File: src/rtl/mips_defs.sv
// Shared MIPS encodings, writeback-source selector and the W-stage decode helper.
package mips_defs;

    localparam int unsigned XLEN   = 32;
    localparam int unsigned NREG   = 32;
    localparam int unsigned REG_AW = 5;

    localparam logic [5:0] OP_RTYPE = 6'h00;
    localparam logic [5:0] OP_JAL   = 6'h03;
    localparam logic [5:0] OP_ADDI  = 6'h08;
    localparam logic [5:0] OP_ANDI  = 6'h0C;
    localparam logic [5:0] OP_ORI   = 6'h0D;
    localparam logic [5:0] OP_LUI   = 6'h0F;
    localparam logic [5:0] OP_LB    = 6'h20;
    localparam logic [5:0] OP_LH    = 6'h21;
    localparam logic [5:0] OP_LW    = 6'h23;

    localparam logic [5:0] FN_MFHI  = 6'h10;
    localparam logic [5:0] FN_MFLO  = 6'h12;
    localparam logic [5:0] FN_ADD   = 6'h20;
    localparam logic [5:0] FN_SUB   = 6'h22;
    localparam logic [5:0] FN_AND   = 6'h24;
    localparam logic [5:0] FN_OR    = 6'h25;
    localparam logic [5:0] FN_SLT   = 6'h2A;
    localparam logic [5:0] FN_SLTU  = 6'h2B;

    localparam logic [REG_AW-1:0] REG_ZERO = 5'd0;
    localparam logic [REG_AW-1:0] REG_RA   = 5'd31;

    typedef enum logic [2:0] {
        WSRC_ALU = 3'd0,
        WSRC_MEM = 3'd1,
        WSRC_LUI = 3'd2,
        WSRC_PC8 = 3'd3,
        WSRC_HI  = 3'd4,
        WSRC_LO  = 3'd5
    } wsrc_e;

    typedef enum logic [1:0] {
        LD_W = 2'd0,
        LD_B = 2'd1,
        LD_H = 2'd2
    } ld_e;

    typedef struct packed {
        logic              wr;
        logic [REG_AW-1:0] dst;
        wsrc_e             src;
        ld_e               ld;
    } wb_dec_t;

    // Decode the writeback-relevant fields of one instruction.
    function automatic wb_dec_t wb_decode(input logic [5:0]        op,
                                          input logic [5:0]        funct,
                                          input logic [REG_AW-1:0] rt,
                                          input logic [REG_AW-1:0] rd);
        wb_dec_t d;
        d.wr  = 1'b0;
        d.dst = REG_ZERO;
        d.src = WSRC_ALU;
        d.ld  = LD_W;
        case (op)
            OP_RTYPE: begin
                case (funct)
                    FN_ADD, FN_SUB, FN_AND, FN_OR, FN_SLT, FN_SLTU: begin
                        d.wr  = 1'b1;
                        d.dst = rd;
                        d.src = WSRC_ALU;
                    end
                    FN_MFHI: begin
                        d.wr  = 1'b1;
                        d.dst = rd;
                        d.src = WSRC_HI;
                    end
                    FN_MFLO: begin
                        d.wr  = 1'b1;
                        d.dst = rd;
                        d.src = WSRC_LO;
                    end
                    default: d.wr = 1'b0;
                endcase
            end
            OP_ADDI, OP_ANDI, OP_ORI: begin
                d.wr  = 1'b1;
                d.dst = rt;
                d.src = WSRC_ALU;
            end
            OP_LUI: begin
                d.wr  = 1'b1;
                d.dst = rt;
                d.src = WSRC_LUI;
            end
            OP_LW: begin
                d.wr  = 1'b1;
                d.dst = rt;
                d.src = WSRC_MEM;
                d.ld  = LD_W;
            end
            OP_LB: begin
                d.wr  = 1'b1;
                d.dst = rt;
                d.src = WSRC_MEM;
                d.ld  = LD_B;
            end
            OP_LH: begin
                d.wr  = 1'b1;
                d.dst = rt;
                d.src = WSRC_MEM;
                d.ld  = LD_H;
            end
            OP_JAL: begin
                d.wr  = 1'b1;
                d.dst = REG_RA;
                d.src = WSRC_PC8;
            end
            default: d.wr = 1'b0;
        endcase
        return d;
    endfunction

endpackage

File: src/rtl/grf.sv
// 32x32 general register file: $0 hardwired to zero, write-to-read bypass on both ports.
module grf
    import mips_defs::*;
(
    input  logic              clk,
    input  logic              reset,
    input  logic              we,
    input  logic [REG_AW-1:0] waddr,
    input  logic [XLEN-1:0]   wdata,
    input  logic [REG_AW-1:0] a1,
    input  logic [REG_AW-1:0] a2,
    output logic [XLEN-1:0]   rd1,
    output logic [XLEN-1:0]   rd2
);

    logic [XLEN-1:0] regs [0:NREG-1];

    // Storage: synchronous clear on reset, $0 never written.
    always_ff @(posedge clk) begin
        if (reset) begin
            for (int i = 0; i < int'(NREG); i++) begin
                regs[i] <= '0;
            end
        end else if (we && (waddr != REG_ZERO)) begin
            regs[waddr] <= wdata;
        end
    end

    // Read port 1 with same-cycle bypass from the writeback port.
    always_comb begin
        rd1 = '0;
        if (a1 == REG_ZERO) begin
            rd1 = '0;
        end else if (we && (a1 == waddr)) begin
            rd1 = wdata;
        end else begin
            rd1 = regs[a1];
        end
    end

    // Read port 2 with same-cycle bypass from the writeback port.
    always_comb begin
        rd2 = '0;
        if (a2 == REG_ZERO) begin
            rd2 = '0;
        end else if (we && (a2 == waddr)) begin
            rd2 = wdata;
        end else begin
            rd2 = regs[a2];
        end
    end

endmodule

File: src/rtl/wb_grf.sv
// MIPS writeback stage: decode, load extension, writeback mux, GRF and retire counter.
// Optional macro WB_TRACE_EN adds a simulation-only trace of every register write.
module wb_grf
    import mips_defs::*;
#(
    parameter int unsigned CNT_W = 32
) (
    input  logic             clk,
    input  logic             reset,
    input  logic [31:0]      MemRdW,
    input  logic [31:0]      ALUOutW,
    input  logic [31:0]      instrW,
    input  logic [31:0]      luiW,
    input  logic [31:0]      PCW,
    input  logic [31:0]      HIW,
    input  logic [31:0]      LOW,
    input  logic [4:0]       A1D,
    input  logic [4:0]       A2D,
    output logic [31:0]      RD1,
    output logic [31:0]      RD2,
    output logic             WEnW,
    output logic [4:0]       WAddrW,
    output logic [31:0]      WDataW,
    output logic [CNT_W-1:0] RetireCnt
);

    wb_dec_t         dec;
    logic [XLEN-1:0] load_data;
    logic [XLEN-1:0] src_data;
    logic [7:0]      byte_sel;
    logic [15:0]     half_sel;

    // Instruction decode.
    always_comb begin
        dec = wb_decode(instrW[31:26], instrW[5:0], instrW[20:16], instrW[15:11]);
    end

    // Byte/half lane select and sign extension for loads.
    always_comb begin
        byte_sel  = '0;
        half_sel  = '0;
        load_data = MemRdW;
        case (ALUOutW[1:0])
            2'd0:    byte_sel = MemRdW[7:0];
            2'd1:    byte_sel = MemRdW[15:8];
            2'd2:    byte_sel = MemRdW[23:16];
            default: byte_sel = MemRdW[31:24];
        endcase
        half_sel = ALUOutW[1] ? MemRdW[31:16] : MemRdW[15:0];
        case (dec.ld)
            LD_B:    load_data = {{24{byte_sel[7]}}, byte_sel};
            LD_H:    load_data = {{16{half_sel[15]}}, half_sel};
            default: load_data = MemRdW;
        endcase
    end

    // Writeback source mux.
    always_comb begin
        src_data = '0;
        case (dec.src)
            WSRC_ALU: src_data = ALUOutW;
            WSRC_MEM: src_data = load_data;
            WSRC_LUI: src_data = luiW;
            WSRC_PC8: src_data = PCW + 32'd8;
            WSRC_HI:  src_data = HIW;
            WSRC_LO:  src_data = LOW;
            default:  src_data = '0;
        endcase
    end

    // Writes to $0 are squashed so forwarding never sees them.
    always_comb begin
        WEnW   = 1'b0;
        WAddrW = REG_ZERO;
        WDataW = '0;
        if (dec.wr && (dec.dst != REG_ZERO)) begin
            WEnW   = 1'b1;
            WAddrW = dec.dst;
            WDataW = src_data;
        end
    end

    // Retire counter: every non-nop instruction counts, writing or not.
    always_ff @(posedge clk) begin
        if (reset) begin
            RetireCnt <= '0;
        end else if (instrW != 32'd0) begin
            RetireCnt <= RetireCnt + CNT_W'(1);
        end
    end

    grf u_grf (
        .clk   (clk),
        .reset (reset),
        .we    (WEnW),
        .waddr (WAddrW),
        .wdata (WDataW),
        .a1    (A1D),
        .a2    (A2D),
        .rd1   (RD1),
        .rd2   (RD2)
    );

`ifdef WB_TRACE_EN
    // Simulation-only write trace.
    always @(posedge clk) begin
        if (!reset && WEnW) begin
            $display("@%h: $%d <= %h", PCW, WAddrW, WDataW);
        end
    end
`endif

endmodule

File: config.mk
export PLATFORM = asap7
export DESIGN_NAME = wb_grf
export DESIGN_NICKNAME = d
export VERILOG_FILES = /design/src/rtl/mips_defs.sv /design/src/rtl/grf.sv /design/src/rtl/wb_grf.sv
export SDC_FILE = /design/constraint.sdc
export NUM_CORES = 2
export LEC_CHECK = 0
export ABC_AREA = 1
export BUFFER_PORTS_ARGS = -buffer_cell BUFx2_ASAP7_75t_R
export CAP_MARGIN = 20
export CELL_PAD_IN_SITES_DETAIL_PLACEMENT = 1
export CELL_PAD_IN_SITES_GLOBAL_PLACEMENT = 2
export CORE_MARGIN = 1
export CORE_UTILIZATION = 45
export CORNER = TC
export DETAILED_ROUTE_END_ITERATION = 12
export PLACE_DENSITY = 0.9
export SLEW_MARGIN = 5
export SYNTH_ARGS = -nofsm -noshare
export SYNTH_HDL_FRONTEND = slang
export SYNTH_SLANG_ARGS = --single-unit
File: constraint.sdc
# times in ps, capacitances in fF
create_clock -name clk -period 640 [get_ports clk]
set_input_delay 32 -clock clk [delete_from_list [all_inputs] [get_ports clk]]
set_output_delay 32 -clock clk [all_outputs]
set_load 1 [all_outputs]
==> After elaboration in Yosys (flattened, before gate mapping) <==
Memory sizes are Yosys's and may differ from the RTL's.
Index checks and enable logic that the tools add are counted.
{ "classes": {"add_sub_neg": 2, "eq_ne": 27, "mux": 24, "reduce_logical": 18} }
{ "op_table": {"columns": ["cell", "n"], "rows": [
  ["$mux 32", 6],
  ["$pmux 32 s6", 1],
  ["$pmux 32 s2", 1],
  ["$eq 6x6->1 const B", 9],
  ["$pmux 8 s3", 2],
  ["$pmux 8 s5", 1],
  ["$add 32x1->32 const B", 1],
  ["$add 32x4->32 const B", 1],
  ["$reduce_bool 32->1", 1],
  ["$reduce_or 32->1", 1],
  ["$eq 6x4->1 const B", 4],
  ["$mux 16", 1],
  ["$reduce_or 8->1", 2],
  ["$eq 6x5->1 const B", 2],
  ["$eq 5x5->1", 2],
  ["$logic_not 5->1", 2],
  ["$mux 5", 2],
  ["$reduce_bool 5->1", 2],
  ["$mux 1", 8],
  ["$eq 3x2->1 const B", 2],
  ["$eq 3x3->1 const B", 2],
  ["$eq 6x2->1 const B", 1],
  ["$logic_not 6->1", 1],
  ["$reduce_or 3->1", 2],
  ["other kinds (9)", 14]
]} }
{ "word_totals": {"regBits": 32, "ramBits": 1024, "inputBits": 236, "out_inout_bits": 134, "word_cells": 73, "n_memories": 1} }
{ "mem_list": {"columns": ["name", "words", "word_bits", "read_ports", "rd_ports_with_merged_regs", "write_ports", "line", "source"], "rows": [
  ["u_grf.regs", 32, 32, 2, 0, 32, "grf.sv:16", "logic [XLEN-1:0] regs [0:NREG-1];"]
]} }

==> Logic depth before layout (Yosys ltp) <==
{ "logic_depth": {"word_depth": 14, "depth_mapped": 17, "depth_no_buf": 15} }

==> Modules after synthesis <==
A second synthesis with hierarchy kept.
{ "unflattened": {"hier_cells": 7977, "area_unflattened_um2": 1001.515} }
{ "modules_own_cells": {"columns": ["module", "instances", "cells_each", "area_per_inst_um2", "seq_area_each_um2"], "rows": [
  ["grf", 1, 7072, 905.855, 289.267],
  ["wb_grf", 1, 905, 95.659, 9.331]
]} }

==> Worst setup path after synthesis <==
No wires, ideal clock.
{ "synth_path": {"path_type": "input to output", "from": "input instrW[26]", "to": "output RD1[9]", "t_arrival_ps": 396.5, "t_required_ps": 608.0, "setup_slack_ps": 211.5, "stages": 16, "n_path_buf": 6, "path_cell_list": "BUFx6f NAND2x1 NOR2x2 BUFx3 AOI21x1 OAI21x1 BUFx6f NOR2x2 NAND2x2 NOR2x2 BUFx12f NOR2x2 INVx2 BUFx3 BUFx4f OAI21x1"} }
{ "synth_between": {"elab_chain_cells": 10, "word_cells_on_any_way": 34, "cone_classes": "eq/ne: 16; mux: 10; reduce/logical: 8"} }
{ "synth_rtl": {"columns": ["element", "line", "source"], "rows": [
  ["start, declared", "wb_grf.sv:12", "input logic [31:0] instrW,"],
  ["$eq 6x4->1 / $eq 6x6->1 (equally long branches)", "mips_defs.sv:62", "case (op)"],
  ["$reduce_or 3->1, on equally long branches", null, null],
  ["$pmux 8 s5", "mips_defs.sv:62", null],
  ["$reduce_bool 5->1", "wb_grf.sv:76", "if (dec.wr && (dec.dst != REG_ZERO)) begin"],
  ["$logic_and 1x1->1", "wb_grf.sv:76", null],
  ["$mux 5 *", "wb_grf.sv:76", null],
  ["via WAddrW[4]", "wb_grf.sv:22", "output logic [4:0] WAddrW,"],
  ["$eq 5x5->1 *", "grf.sv:34", "end else if (we && (a1 == waddr)) begin"],
  ["$logic_and 1x1->1 *", "grf.sv:34", null],
  ["$mux 32 *", "grf.sv:34", null],
  ["$mux 32 *", "grf.sv:32", "if (a1 == REG_ZERO) begin"],
  ["end, declared", "wb_grf.sv:19", "output logic [31:0] RD1,"]
]} }
The timed path passes the listed nets; every way through them passes the cells marked *.

==> Worst setup path in the final report <==
{ "layout_path": {"from": "input A2D[0]", "to": "output RD2[10]"} }
{ "layout_between": {"elab_chain_cells": 4, "word_cells_on_any_way": 6, "cone_classes": "eq/ne: 1; mux: 2; reduce/logical: 2; memory: 1"} }
{ "layout_rtl": {"columns": ["element", "line", "source"], "rows": [
  ["start, declared", "wb_grf.sv:18", "input logic [4:0] A2D,"],
  ["branches (longest 3 deep; another with $mem_v2 32x32)", null, null],
  ["$mux 32 *", "grf.sv:44", "if (a2 == REG_ZERO) begin"],
  ["end, declared", "wb_grf.sv:20", "output logic [31:0] RD2,"]
]} }
Every way passes the cells marked *.

==> results.toml <==
[run_status]
outcome = "finished with violations"
violations = "slew limit"

[critical_path]
crit_path_start_kind = "primary input"
critical_path.reg2reg.startpoint = "RetireCnt[0]"
regToRegSetupSlack_ps = 330
max_stage_delay_ps = 93
crit_required_ps = 608
crit_end = "RD2[10]"
worstSetupEndpointType = "output pin"
timing.critical_path.fanout_max = 47
reg2reg_depth = 10
crit_type = "primary input to output pin"
worstPathArrival_ps = 588
crit_start = "A2D[0]"
r2r-end = "RetireCnt[20]"
crit_top_cell = "OA21x2"
timing.critical_path.cells = "BUFx8 -> INVx4 -> NOR2x1 -> INVx1 -> BUFx3 -> OA21x2 -> AO21x1 -> OA21x2 -> AOI22x1 -> NAND2x1 -> OAI21x1 -> BUFx2"
crit_path_top_delay_cell = "INVx1"

[timing]
layout_min_cycle_time_ps = 620
worst_path_setup_slack_after_routing_ps = 19.6
finalSetupTns_ps = 0
final_max_slew_viols = 35
rsz0062_at_grt = "false"
fmax_mhz = 1610
max-slew-margin-rel_pct = -4.31
hold_violations = 0
worst_slew_pin_slew_ps = 334
clock_skew_ps = 5.71
finalCritPeriodShare_pct = 96.9
setup_viol = 0

[routing]
remaining_drc_errors = 0
avgRoutedWirePerCell_um = 4.57
wl_m4_um = 5980
detailedRoute.firstIterationViolations = 1424
detailroute.wirelength.m3_um = 16000
antenna_left = 0
routed-via-count = 76100
drt_pre_antenna_iters = 4
route.detailed.vias_per_inst = 10.3
drt-m2-wl_um = 10900
finalWirelength_um = 33900

[yosys]
netlist-cell-type-count = 39
synth.avg_cell_area_um2 = 0.128
ys_ff_latch = 1024
netlist_instances = 7030
yosys-top-cells-area = "DFFHQNx1, AO21x1, OAI22x1"
synth_top_flop_cell = "DFFHQNx1"
mappedNetlistNets = 7266
ys_warnings = 1
async_reset_ff_share_pct = 0
synth_largest_area_cell = "DFFHQNx1"
netlist_area_um2 = 898
top_cell_type_s_share_of_synthesized_area_pct = 33.2
seq_area_frac_synth_pct = 33.2

[grt]
number_of_global_route_vias_before_repair = 65500
grt_pass1_wl_um = 46300
grt.overflow.total = 0
global_route.usage.m4_pct = 8.59
grt_start_max_net_pins = 177
grtUsagem3_pct = 36.2
grt_util_all_layers_pct = 18.0
global_route.peak_usage_layer = "M2"
grt_util_m2_pct = 39.8

[cts]
cts_tree = "built"
ctsLongestPathBuffers = 3
cts-resized-gates = 0
cts_made_buffers = 57
clock_latency_ps = 102
clock-root-buffer = "BUFx16f"
clock-sinks = 1024
cts_htree_levels = 2
postCtsHoldBufs = 0
postCtsSetupRepairBufs = 0
clk_transition_reported_paths_ps = 17

[cells_and_area]
num-fill-cells = 12400
final_core_utilization_pct = 47.3
area.growth.synth_to_final_pct = 4.63
ant_diodes = 0
final_layout_size_suffix_gt1_share_pct = 19.4
final_cell_mix = "AO21x1, DFFHQNx1, OAI22x1"
layout_commonest_cell = "AO21x1"
layout.nets = 7176

[place]
place.detailed.hpwl_um = 21100
gp_routability_congestion = 0.618
preCtsSetupSlack_ps = 68.1
port_buffers = 369

[floorplan]
start_util_pct = 45.2
fp.dieH_um = 46.7
die-width_um = 46.7
pin_count = 370
placementRows = 165
die-area_um2 = 2180
core-area_um2 = 1990

[power_and_ir_drop]
vdd_drop_max_uv = 3850
powerDensity_nw_per_um2 = 4850
static-leakage-power_nw = 792

[run]
max-cap-violations = 0

[min_path]
holdPathStages = 6
hold_path_class = "primary input to flip-flop"
-- how the worst min path moves through the flow --
| stage | start | to | slack, ps |
|---|---|---|---|
| after floorplan | u_grf.regs[11][22] | u_grf.regs[11][22] | 50 |
| after global placement | u_grf.regs[11][22] | u_grf.regs[11][22] | 51 |
| after detailed placement | u_grf.regs[15][17] | u_grf.regs[15][17] | 53 |
| after CTS | reset | u_grf.regs[5][31] | 7 |
| after global routing | ALUOutW[24] | u_grf.regs[16][24] | 23 |
| final | ALUOutW[24] | u_grf.regs[16][24] | 26 |
-- critical path: cells and delay by family --
family | cells | cell delay, ps
buf+inv | 5 | 291
compound gates | 5 | 110
simple gates | 2 | 95
-- cells by family after synthesis --
kind of cell	Yosys count	synth area share [%]
flops	1024	33.2
xor+xnor	25	0.446
buf+inv	1045	7.93
compound gates	3524	43.7
simple gates	1412	14.7
-- state kept, by name (all words and copies together) (netlist names) --
signal,flops
RetireCnt,32
u_grf.regs,992
-- cell usage after synthesis, types with 14 or more instances --
cell type and n:
BUFx6f 14, AO32x1 26, OA21x2 226, AND2x2 134
OAI22x1 883, AOI211x1 44, AOI21x1 362, XOR2x2 25
OR3x1 206, BUFx2 665, DFFHQNx1 1024, BUFx3 57
NOR2x2 21, OAI21x1 203, NAND2x1 460, AOI22x1 34
AO21x1 1602, AO31x2 14, NAND3x1 27, OA211x2 99
AND3x1 201, AO22x1 29, NOR2x1 216, OR2x2 64
BUFx4f 15, INVx1 261, INVx2 21, NOR3x1 54
-- metal layers --
layer / vias to the layer above / part of all wire (%)
M1: 25100 / -
M2: 42800 / 32
M3: 7381 / 47
M4: 765 / 18
M5: 25 / 2.8
M6: 2 / 0.065
M7: - / 0.050
-- cell type report --
type / count / area, um2 / area share (%)
Tap cell: 413 / 12.0 / 1.28
Clock inverter: 17 / 1.97 / 0.209
Multi-Input combinational cell: 4961 / 528 / 56.2
Clock buffer: 89 / 30.9 / 3.28
Sequential cell: 1024 / 299 / 31.8
Timing Repair Buffer: 606 / 54.2 / 5.77
Inverter: 290 / 13.8 / 1.47
-- through the flow --
step	hold slack [ps]	total power [mW]	area, um2	instances
final	26.4	4.56	940	7400
after global routing	23.3	4.62	940	7400
after CTS	7.44	4.53	939	7397
after detailed placement	52.7	2.79	906	7291
after global placement	51.4	2.79	906	7291
after floorplan	50.0	2.60	898	7030
-- power by group --
group,switching [mW],internal [mW],total [mW]
clock network,0.731,1.08,1.81
registers,0.00226,1.90,1.90
logic,0.550,0.297,0.847
Note: power is estimated with default switching activity, not from simulation.
